--- src/rtl/vending_machine.sv ---
// Coin-accumulating vending controller: sums 1/2/5 rupee strobes into a credit
// register, pulses dispense when credit reaches PRICE and keeps the excess.
module vending_machine #(
  parameter int unsigned PRICE = 10
) (
  input  logic       clk,
  input  logic       reset,
  input  logic       rupee1,
  input  logic       rupee2,
  input  logic       rupee5,
  output logic       dispense,
  output logic [3:0] state
);

  localparam logic [4:0] PRICE_W = 5'(PRICE);

  // Simultaneous strobes are treated as a rejected coin worth nothing.
  function automatic logic [2:0] coin_value(input logic r1, input logic r2, input logic r5);
    logic [2:0] val;
    case ({r5, r2, r1})
      3'b001:  val = 3'd1;
      3'b010:  val = 3'd2;
      3'b100:  val = 3'd5;
      default: val = 3'd0;
    endcase
    return val;
  endfunction

  logic [3:0] state_q;
  logic [3:0] state_d;
  logic       dispense_q;
  logic       dispense_d;
  logic [2:0] coin_s;
  logic [4:0] sum_s;

  // Next credit and purchase decision.
  always_comb begin
    coin_s     = coin_value(rupee1, rupee2, rupee5);
    sum_s      = {1'b0, state_q} + {2'b00, coin_s};
    state_d    = sum_s[3:0];
    dispense_d = 1'b0;
    if (sum_s >= PRICE_W) begin
      state_d    = 4'(sum_s - PRICE_W);
      dispense_d = 1'b1;
    end else begin
      state_d    = sum_s[3:0];
      dispense_d = 1'b0;
    end
  end

  // Credit and dispense registers; reset forfeits credit and cancels a pulse.
  always_ff @(posedge clk) begin
    if (reset) begin
      state_q    <= 4'd0;
      dispense_q <= 1'b0;
    end else begin
      state_q    <= state_d;
      dispense_q <= dispense_d;
    end
  end

  assign state    = state_q;
  assign dispense = dispense_q;

endmodule

--- config.mk ---
export PLATFORM = asap7
export DESIGN_NAME = vending_machine
export DESIGN_NICKNAME = d
export VERILOG_FILES = /design/src/rtl/vending_machine.sv
export SDC_FILE = /design/constraint.sdc
export NUM_CORES = 1
export LEC_CHECK = 0
export ABC_CLOCK_PERIOD_IN_PS = 510
export BUFFER_PORTS_ARGS = -buffer_cell BUFx3_ASAP7_75t_R
export CAP_MARGIN = 40
export CELL_PAD_IN_SITES_DETAIL_PLACEMENT = 2
export CELL_PAD_IN_SITES_GLOBAL_PLACEMENT = 2
export CORE_MARGIN = 1.5
export CORE_UTILIZATION = 30
export CORNER = WC
export CTS_CLUSTER_SIZE = 16
export DETAILED_ROUTE_END_ITERATION = 10
export GPL_ROUTABILITY_DRIVEN = 0
export PLACE_DENSITY_LB_ADDON = 0.05
export SYNTH_ARGS = -nofsm -noshare
export SYNTH_HDL_FRONTEND = slang
export SYNTH_SLANG_ARGS = --single-unit
--- constraint.sdc ---
# times in ps, capacitances in fF
create_clock -name clk -period 510 [get_ports clk]
set_input_delay 127.5 -clock clk [delete_from_list [all_inputs] [get_ports clk]]
set_output_delay 127.5 -clock clk [all_outputs]
set_load 0.5 [all_outputs]
==> run_results.csv, run 1 <==
group,metric,value,unit
outcome,status,"complete, no violations",
setup_path,cp.arrival,515,ps
grt,grt_start_max_net_pins,9,
route,drc,0,
pwr,static-leakage-power,104,nW
setup_path,timing.setup.critical_path_class,"input port to flip-flop",
floorplan,top_level_ports,10,
timing,setup-violations-final,0,
placement,post_detailed_placement_half_perimeter_wirelength,126,um
timing,fin_tns_setup,0,ps
final_layout,antenna_diode_count,0,
synth,synth_top_area_share,22.5,%
synth,syn_avg_cell_area,0.127,sq um
floorplan,dieHeight,7.65,um
route,drt_first_pass_iters,2,
synth,main_combinational_cell_family_by_area_after_synthesis,"simple AND/OR/NAND/NOR gates",
timing,post_route_clock_skew,2.38,ps
clocking,tritoncts,"built",
synth,post_synth_inst_count,51,
timing,fmaxAchievable,2070,MHz
clocking,path_clk_slew,19,ps
grt,grt_overflow,0,
synth,synthAdderAreaFrac,3.15,%
synth,synth_xor_area_share,7.64,%
synth,synth_async_sr_flop_share,0,%
clocking,insertion_delay,52,ps
timing,tightestPinTransition,100,ps
timing,grt_setup_unrepaired,"no",
clocking,cts_made_buffers,3,
clocking,cts.hold.buffers_added,0,
synth,netlist.top_cell.by_area,"DFFHQNx1_ASAP7_75t_R",
floorplan,die_width,7.65,um
final_layout,final.fill_count,144,
hold_path,timing.hold.worst.class,"input port to flip-flop",
grt,via_count_of_the_first_global_routing_pass,574,
clocking,ctsResizeCount,0,
timing,slew_violations,0,
grt,grt_usage,3.42,%
timing,final_hold_viol_count,0,
timing,finalWorstPathRequiredPeriod,482,ps
timing,timing.slew.headroom,68.7,%
route,drt.antenna.violating_nets,0,
synth,synth_compound_gate_area_share,23.8,%
floorplan,placement_rows,16,
clocking,cts.path.max_buffers,2,
pwr,vdd.ir_drop.worst,0.00135,V
final_layout,drive_above_1_share,46.6,%
floorplan,die-area,58.5,sq um
timing,hold_ws,94.4,ps
timing,period_share,94.6,%
synth,synth.most_common_cell,"INVx1_ASAP7_75t_R",
route,wl_cell,1.44,um
pwr,p_per_area,3900,mW/mm^2
synth,yosysSeqAreaShare,22.5,%
clocking,cts_post_setup_buffers_inserted,0,
synth,synth.top_cells.by_area,"DFFHQNx1_ASAP7_75t_R (22%), AND3x1_ASAP7_75t_R (8.1%), INVx1_ASAP7_75t_R (6.1%), OR4x1_ASAP7_75t_R (4.7%), NAND2x1_ASAP7_75t_R (4.0%)",
grt,first_pass_grt_wire_length,262,um
setup_path,critPathMaxFanout,7,
synth,synth_commonest_cells,"INVx1_ASAP7_75t_R (9), AND3x1_ASAP7_75t_R (6), DFFHQNx1_ASAP7_75t_R (5)",
final_layout,finish.net_count,80,
synth,yosysWarningCount,1,
setup_path,critical_path.endpoint_type,"flip-flop",
route,vias_per_cell,5.31,
synth,post_synth_num_cell_types,28,
synth,yosys.area_share.simple,34.8,%
flow_run,max_cap_viol_count,0,
final_layout,layout-area-overhead-vs-synth,44.3,%
synth,netlist_area,6.49,sq um
synth,syn_nets,57,
floorplan,floorplan.core_area,19.8,sq um
setup_path,worstSetupStartpointType,"input port",
clocking,clock_sink_count,5,
clocking,clock_tree.htree_level_count,1,
route,routed_wl,151,um
floorplan,start_util,32.7,%
route,first_iter_violations,23,
synth,ys.flop_type,"DFFHQNx1_ASAP7_75t_R",
route,routed-via-count,558,
placement,numPortBuffers,9,
clocking,root_buffer,"BUFx2_ASAP7_75t_R",
setup_path,cp.required,543,ps
synth,synth_seq_cells,5,
-- through the flow --
stage	utilization (%)	total power [mW]	worst slack, ps	instances	area (sq um)
2_1_floorplan	-	0.0217	-12.6	51	6.66
3_3_place_gp	45.7	0.0269	-28.0	101	9.07
3_5_place_dp	45.7	0.0270	-34.3	101	9.07
4_1_cts	47.2	0.0368	27.0	105	9.36
5_1_grt	47.2	0.0380	16.9	105	9.36
6_report	47.2	0.0365	27.7	105	9.36
-- worst paths after layout --
check / start / endpoint / slack, ps / cells after the start
worst max-delay path: rupee5 / state[3] / 28 / 9
worst min-delay path: reset / dispense / 94 / 2
worst max register to register: state[0] / state[3] / 51 / 8
worst min register to register: state[3] / dispense / 139 / 2
-- layer usage --
| layer | global-route usage (%) | vias up | wire, um |
|---|---|---|---|
| M2 | 7.73 | 301 | 66 |
| M3 | 6.14 | 21 | 69 |
| M1 | - | 226 | - |
| M5 | 2.01 | 0 | 7 |
| M7 | 0 | - | 0 |
| M6 | 0 | 0 | 0 |
| M4 | 0.847 | 10 | 7 |
-- area by class of cell --
class                      count  area, sq um  area share [%]
clock buffer                   4        0.292            3.12
inverter                      10        0.452            4.83
multi-input combinational     35         4.68            50.0
sequential                     5         1.46            15.6
tap                           32        0.933            9.97
timing repair buffer          19         1.55            16.5
-- power breakdown --
| part | leakage (nW) | internal, mW | switching (mW) |
|---|---|---|---|
| Sequential | 13.2 | 0.0106 | 0.000908 |
| Clock | 3.77 | 0.00611 | 0.00372 |
| Combinational | 86.9 | 0.00801 | 0.00706 |
| Total | 104 | 0.0247 | 0.0117 |
-- sequential cells by signal, indices dropped and copies added, names as in the netlist --
name / flops
state: 4
dispense: 1
-- worst max-delay path, stage by stage --
cell                 delay, ps
BUFx3_ASAP7_75t_R           25
XOR2x2_ASAP7_75t_R          51
AND3x1_ASAP7_75t_R          45
FAx1_ASAP7_75t_R            36
XNOR2x1_ASAP7_75t_R         45
NAND3x1_ASAP7_75t_R         41
AND3x4_ASAP7_75t_R          56
AND5x2_ASAP7_75t_R          51
AO211x2_ASAP7_75t_R         36
-- cell families after synthesis --
| kind of cell | Yosys count |
|---|---|
| AO/OA/AOI/OAI | 9 |
| XOR/XNOR | 3 |
| adder cells (fa/ha/maj) | 1 |
| buffers and inverters | 11 |
| flip-flops | 5 |
| AND/OR/NAND/NOR | 22 |
-- cell usage in the layout, fill, tap and decap left out, types with 2 or more instances in the layout --
cell type	synthesis	routed
BUFx2_ASAP7_75t_R	1	12
BUFx3_ASAP7_75t_R	0	11
INVx1_ASAP7_75t_R	9	9
AND3x1_ASAP7_75t_R	6	6
DFFHQNx1_ASAP7_75t_R	5	5
OR4x1_ASAP7_75t_R	3	3
NAND2x1_ASAP7_75t_R	3	3
NOR2x1_ASAP7_75t_R	2	2
(Power assumes the default switching activity.)
==> run 2, diff against run 1 <==
--- a/config.mk
+++ b/config.mk
@@ -5,7 +5,7 @@
 export SDC_FILE = /design/constraint.sdc
 export NUM_CORES = 1
 export LEC_CHECK = 0
-export ABC_CLOCK_PERIOD_IN_PS = 510
+export ABC_CLOCK_PERIOD_IN_PS = 580
 export BUFFER_PORTS_ARGS = -buffer_cell BUFx3_ASAP7_75t_R
 export CAP_MARGIN = 40
 export CELL_PAD_IN_SITES_DETAIL_PLACEMENT = 2
@@ -16,6 +16,7 @@
 export CTS_CLUSTER_SIZE = 16
 export DETAILED_ROUTE_END_ITERATION = 10
 export GPL_ROUTABILITY_DRIVEN = 0
+export HOLD_SLACK_MARGIN = 15.0
 export PLACE_DENSITY_LB_ADDON = 0.05
 export SYNTH_ARGS = -nofsm -noshare
 export SYNTH_HDL_FRONTEND = slang
==> constraint.sdc (replaced) <==
# times in ps, capacitances in fF
create_clock -name clk -period 580 [get_ports clk]
set_input_delay 145 -clock clk [delete_from_list [all_inputs] [get_ports clk]]
set_output_delay 145 -clock clk [all_outputs]
set_load 0.5 [all_outputs]
==> run 2 against run 1 <==
  * Sequential share of layout area increased by 1.1 points
  * Largest cell class unchanged
  * Total power down 14%
  * Worst hold slack improved by 15 ps
  * Setup slack better by 35 ps
  * Non-clock buffer count is 6 lower
  * Global-route usage is 0.29 points lower
  * Via count is 3.2% lower
  * Design area shrank 6.7%
  * Highest routed layer unchanged
  * Sequential cell count did not move
  * Final cell count shrank 5.7%
  * First-iteration DRC count decreased by 83%
  * Critical endpoint unchanged
==> run_results.csv, run 2 (synthesized netlist as in run 1, its figures left out) <==
group,metric,value,unit
outcome,status,"complete, no violations",
clocking,cts.hold.buffers_added,0,
setup_path,crit_start,"rupee5",
clocking,cts.path.max_buffers,2,
clocking,ctsResizeCount,0,
route,first_iter_violations,4,
floorplan,die-area,58.5,sq um
final_layout,antenna_diode_count,0,
floorplan,floorplan.core_area,19.8,sq um
route,drc,0,
clocking,insertion_delay,52,ps
setup_path,reg2reg_from,"state[0]",
clocking,clock_sink_count,5,
clocking,clock_tree.htree_level_count,1,
timing,fin_tns_setup,0,ps
timing,slew_violations,0,
setup_path,cp.arrival,550,ps
placement,dp_worst_setup_slack,2.47,ps
timing,finalWorstPathRequiredPeriod,517,ps
final_layout,drive_above_1_share,40.3,%
grt,grt_overflow,0,
floorplan,die_width,7.65,um
floorplan,top_level_ports,10,
setup_path,timing.setup.critical_path_class,"input port to flip-flop",
pwr,p_per_area,3580,mW/mm^2
floorplan,dieHeight,7.65,um
final_layout,layout_common_cells,"BUFx3_ASAP7_75t_R (10), INVx1_ASAP7_75t_R (9), BUFx2_ASAP7_75t_R (7), AND3x1_ASAP7_75t_R (6), DFFHQNx1_ASAP7_75t_R (5)",
timing,final_hold_viol_count,0,
setup_path,worstSetupStartpointType,"input port",
setup_path,cp.required,613,ps
route,drt.antenna.violating_nets,0,
timing,post_route_clock_skew,2.78,ps
flow_run,max_cap_viol_count,0,
route,routed_wl,136,um
final_layout,multiInputGateArea,4.51,sq um
placement,numPortBuffers,9,
timing,period_share,89.2,%
final_layout,sequential_cell_area_in_the_final_layout,1.46,sq um
grt,grt_usage,3.12,%
grt,groute.layer.m2.usage,6.93,%
setup_path,critical_path.endpoint_type,"flip-flop",
final_layout,most_common_cell_after_layout_fill_and_taps_aside,"BUFx3_ASAP7_75t_R",
timing,setup-violations-final,0,
setup_path,critPathMaxFanout,5,
timing,worst_slack,62.9,ps
hold_path,min_from,"reset",
final_layout,layout-area-overhead-vs-synth,34.6,%
pwr,static-leakage-power,96.4,nW
grt,via_count_of_the_first_global_routing_pass,542,
timing,fmaxAchievable,1930,MHz
route,drt_first_pass_iters,2,
final_layout,final.fill_count,149,
floorplan,start_util,32.7,%
final_layout,largest_register_ffs,4,
route,vias_per_cell,5.45,
hold_path,timing.hold.worst.class,"input port to flip-flop",
grt,first_pass_grt_wire_length,237,um
clocking,tritoncts,"built",
pwr,vdd.ir_drop.worst,0.00117,V
route,wl_cell,1.37,um
grt,grt-busiest-layer,"M2",
clocking,root_buffer,"BUFx2_ASAP7_75t_R",
route,routed-via-count,540,
timing,timing.slew.headroom,69.1,%
clocking,path_clk_slew,20,ps
clocking,cts_made_buffers,3,
timing,grt_setup_unrepaired,"no",
clocking,cts_post_setup_buffers_inserted,0,
timing,tightestPinTransition,98.8,ps
floorplan,placement_rows,16,
placement,post_detailed_placement_half_perimeter_wirelength,112,um
grt,grt_start_max_net_pins,9,
final_layout,finish.net_count,74,
grt,grt_util_m3,5.55,%
grt,grt_util_m4,1.13,%
[run 2: per-layer routing]
| layer | wire (um) | share of wire (%) |
|---|---|---|
| M2 | 57 | 42 |
| M3 | 63 | 46 |
| M4 | 8 | 5.9 |
| M5 | 6 | 4.4 |
| M6 | 0 | 0 |
| M7 | 0 | 0 |
[run 2: per-stage QoR]
step           power [mW]  hold WS [ps]  instance area, sq um  instances  utilization, %
2_1_floorplan      0.0189           123                  6.49         51               -
3_3_place_gp       0.0228           135                  8.44         95            42.6
3_5_place_dp       0.0229           136                  8.44         95            42.6
4_1_cts            0.0316           108                  8.73         99            44.0
5_1_grt            0.0325           107                  8.73         99            44.0
6_report           0.0312           109                  8.73         99            44.0
[run 2: cell type report]
| class | count | area share, % |
|---|---|---|
| multi-input combinational | 35 | 51.6 |
| sequential | 5 | 16.7 |
| timing repair buffer | 13 | 12.5 |
| tap | 32 | 10.7 |
| inverter | 10 | 5.18 |
| clock buffer | 4 | 3.34 |
[run 2: power breakdown]
group          internal, mW  switching [mW]  total (mW)
logic               0.00657         0.00579      0.0124
registers           0.00930        0.000786      0.0101
clock network       0.00537         0.00333     0.00870
total                0.0212         0.00990      0.0312
[run 2: worst paths after layout]
path	depth (start not counted)	slack (ps)	to
setup / recovery	9	63	state[3]
hold / removal	2	109	dispense
setup reg to reg	8	114	state[3]
hold reg to reg	2	136	dispense
[run 2: critical path, stage by stage]
cell and delay [ps]:
BUFx3_ASAP7_75t_R 28, XOR2x2_ASAP7_75t_R 54, AND3x1_ASAP7_75t_R 47, FAx1_ASAP7_75t_R 37, XNOR2x1_ASAP7_75t_R 45, NAND3x1_ASAP7_75t_R 40
AND3x4_ASAP7_75t_R 51, AND5x1_ASAP7_75t_R 64, AO211x2_ASAP7_75t_R 37
==> run 3, diff against run 2 <==
--- a/config.mk
+++ b/config.mk
@@ -5,7 +5,7 @@
 export SDC_FILE = /design/constraint.sdc
 export NUM_CORES = 1
 export LEC_CHECK = 0
-export ABC_CLOCK_PERIOD_IN_PS = 580
+export ABC_CLOCK_PERIOD_IN_PS = 494
 export BUFFER_PORTS_ARGS = -buffer_cell BUFx3_ASAP7_75t_R
 export CAP_MARGIN = 40
 export CELL_PAD_IN_SITES_DETAIL_PLACEMENT = 2
@@ -17,7 +17,7 @@
 export DETAILED_ROUTE_END_ITERATION = 10
 export GPL_ROUTABILITY_DRIVEN = 0
 export HOLD_SLACK_MARGIN = 15.0
-export PLACE_DENSITY_LB_ADDON = 0.05
+export PLACE_DENSITY_LB_ADDON = 0.1
 export SYNTH_ARGS = -nofsm -noshare
 export SYNTH_HDL_FRONTEND = slang
 export SYNTH_SLANG_ARGS = --single-unit
==> constraint.sdc (replaced) <==
# times in ps, capacitances in fF
create_clock -name clk -period 494 [get_ports clk]
set_input_delay 123.5 -clock clk [delete_from_list [all_inputs] [get_ports clk]]
set_output_delay 123.5 -clock clk [all_outputs]
set_load 0.5 [all_outputs]
==> run 3 against run 2 <==
  * Sequential cell count unchanged
  * Final cell count increased by 8.1%
  * Worst hold slack worse by 21 ps
  * Total power up 21%
  * Sequential power rose by 18%
  * Sequential share of layout area is 1.4 points lower
  * First-iteration DRC count rose to 3.0 times the previous value
  * Critical path type unchanged
  * Largest cell class unchanged
==> run_results.csv, run 3 (synthesized netlist as in run 1, its figures left out) <==
group,metric,value,unit
outcome,status,"complete, no violations",
route,top_layer,"M5",
placement,detailed_place.area,9.21,sq um
hold_path,worstHoldPathCells,2,
clocking,cts.path.max_buffers,2,
setup_path,crit_path_cells,"BUFx3 -> XOR2x2 -> AND3x1 -> FAx1 -> XNOR2x1 -> NAND3x1 -> AND3x4 -> AND5x2 -> AO211x2",
setup_path,crit_family,"simple AND/OR/NAND/NOR gates",
clocking,clock_sink_count,5,
route,routed-via-count,550,
route,drt.antenna.violating_nets,0,
floorplan,dieHeight,7.65,um
final_layout,most_common_cell_after_layout_fill_and_taps_aside,"BUFx2_ASAP7_75t_R",
setup_path,ff2ff_path_depth,8,
timing,tightestPinTransition,97.3,ps
clocking,cts_made_buffers,3,
clocking,tritoncts,"built",
setup_path,critical_path.endpoint_type,"flip-flop",
route,wl_m3,66,um
route,drt_first_pass_iters,2,
final_layout,drive_above_1_share,48.0,%
setup_path,critPathMaxFanout,7,
timing,post_route_clock_skew,2.95,ps
timing,setup-violations-final,0,
grt,first_pass_grt_wire_length,256,um
grt,via_count_of_the_first_global_routing_pass,564,
hold_path,timing.hold.worst.class,"input port to flip-flop",
floorplan,placement_rows,16,
setup_path,reg2reg_from,"state[0]",
floorplan,die_width,7.65,um
setup_path,r2r_setup_slack,39,ps
final_layout,layout_common_cells,"BUFx2_ASAP7_75t_R (14), BUFx3_ASAP7_75t_R (11), INVx1_ASAP7_75t_R (9), AND3x1_ASAP7_75t_R (6), DFFHQNx1_ASAP7_75t_R (5)",
final_layout,layout.cell_area.non_filler,9.51,sq um
route,drc,0,
timing,final_hold_viol_count,0,
setup_path,crit_start,"rupee5",
timing,period_share,96.4,%
grt,grt_overflow,0,
final_layout,antenna_diode_count,0,
pwr,vdd.ir_drop.worst,0.00144,V
route,routed_wl,147,um
clocking,ctsResizeCount,0,
setup_path,rr_endpoint,"state[3]",
timing,slew_violations,0,
pwr,static-leakage-power,106,nW
pwr,p_per_area,3990,mW/mm^2
placement,post_detailed_placement_half_perimeter_wirelength,123,um
hold_path,worstHoldEndpoint,"dispense",
final_layout,layout.cells.non_filler,107,
hold_path,min_from,"reset",
clocking,clock_tree.htree_level_count,1,
clocking,root_buffer,"BUFx2_ASAP7_75t_R",
flow_run,max_cap_viol_count,0,
floorplan,top_level_ports,10,
setup_path,path_buf_inv,1,
timing,finalWorstPathRequiredPeriod,476,ps
route,route.layer.m2.wl,65,um
floorplan,die-area,58.5,sq um
route,vias_per_cell,5.14,
clocking,cts.hold.buffers_added,0,
grt,grt_start_max_net_pins,9,
floorplan,start_util,32.7,%
route,wl_cell,1.37,um
placement,numPortBuffers,9,
grt,grt_usage,3.39,%
final_layout,finish.net_count,82,
clocking,cts_post_setup_buffers_inserted,0,
final_layout,final.fill_count,138,
setup_path,timing.setup.critical_path_class,"input port to flip-flop",
clocking,insertion_delay,53,ps
setup_path,critical-path-slowest-cell,"AND3x4_ASAP7_75t_R",
final_layout,layout-area-overhead-vs-synth,46.5,%
floorplan,floorplan.core_area,19.8,sq um
timing,fmaxAchievable,2100,MHz
clocking,path_clk_slew,18,ps
setup_path,cp.required,526,ps
setup_path,max_stage_delay,55,ps
placement,dpl.cell_count,103,
setup_path,cp.arrival,509,ps
final_layout,largest_register_ffs,4,
timing,timing.slew.headroom,69.6,%
route,detailroute.wirelength.m4,6,um
route,first_iter_violations,12,
timing,grt_setup_unrepaired,"no",
setup_path,worstSetupStartpointType,"input port",
run 3: cell types whose count changed in the layout (fill, tap and decap cells not counted), sizes merged:
cell,before,now
BUF,17,25
run 3: final cells by class:
| type | count | area (sq um) | share of cell area [%] |
|---|---|---|---|
| flip-flops and latches | 5 | 1.46 | 15.3 |
| well taps | 32 | 0.933 | 9.82 |
| clock buffers | 4 | 0.292 | 3.07 |
| multi-input cells | 35 | 4.68 | 49.2 |
| inverters | 10 | 0.452 | 4.75 |
| repair buffers | 21 | 1.69 | 17.8 |
run 3: power breakdown:
group          internal (mW)  switching [mW]  leakage, nW
sequential            0.0109        0.000980         13.2
combinational        0.00844         0.00722         89.1
clock                0.00631         0.00392         3.77
total                 0.0257          0.0121          106
run 3: per-layer routing:
layer	vias up	global-route usage (%)
M7	-	0
M6	0	0
M1	228	-
M5	0	2.51
M3	20	5.82
M4	11	0.494
M2	291	7.84
run 3: stage by stage:
step	utilization [%]	setup TNS, ps	hold WS (ps)	power (mW)	worst slack [ps]
floorplan	-	-77.0	117	0.0223	-24.6
global placement	46.5	-123	136	0.0279	-39.7
detailed placement	46.5	-141	136	0.0281	-44.3
CTS	47.9	0	88.1	0.0382	16.6
global route	47.9	0	87.0	0.0394	2.21
finish	47.9	0	88.5	0.0379	17.7
run 3: worst max-delay path by stage:
stage                    end  cells past startpoint
global placement    state[3]                      9
finish              state[3]                      9
detailed placement  state[3]                      9
CTS                 state[3]                      9
global route        state[3]                      9
floorplan           state[3]                      6
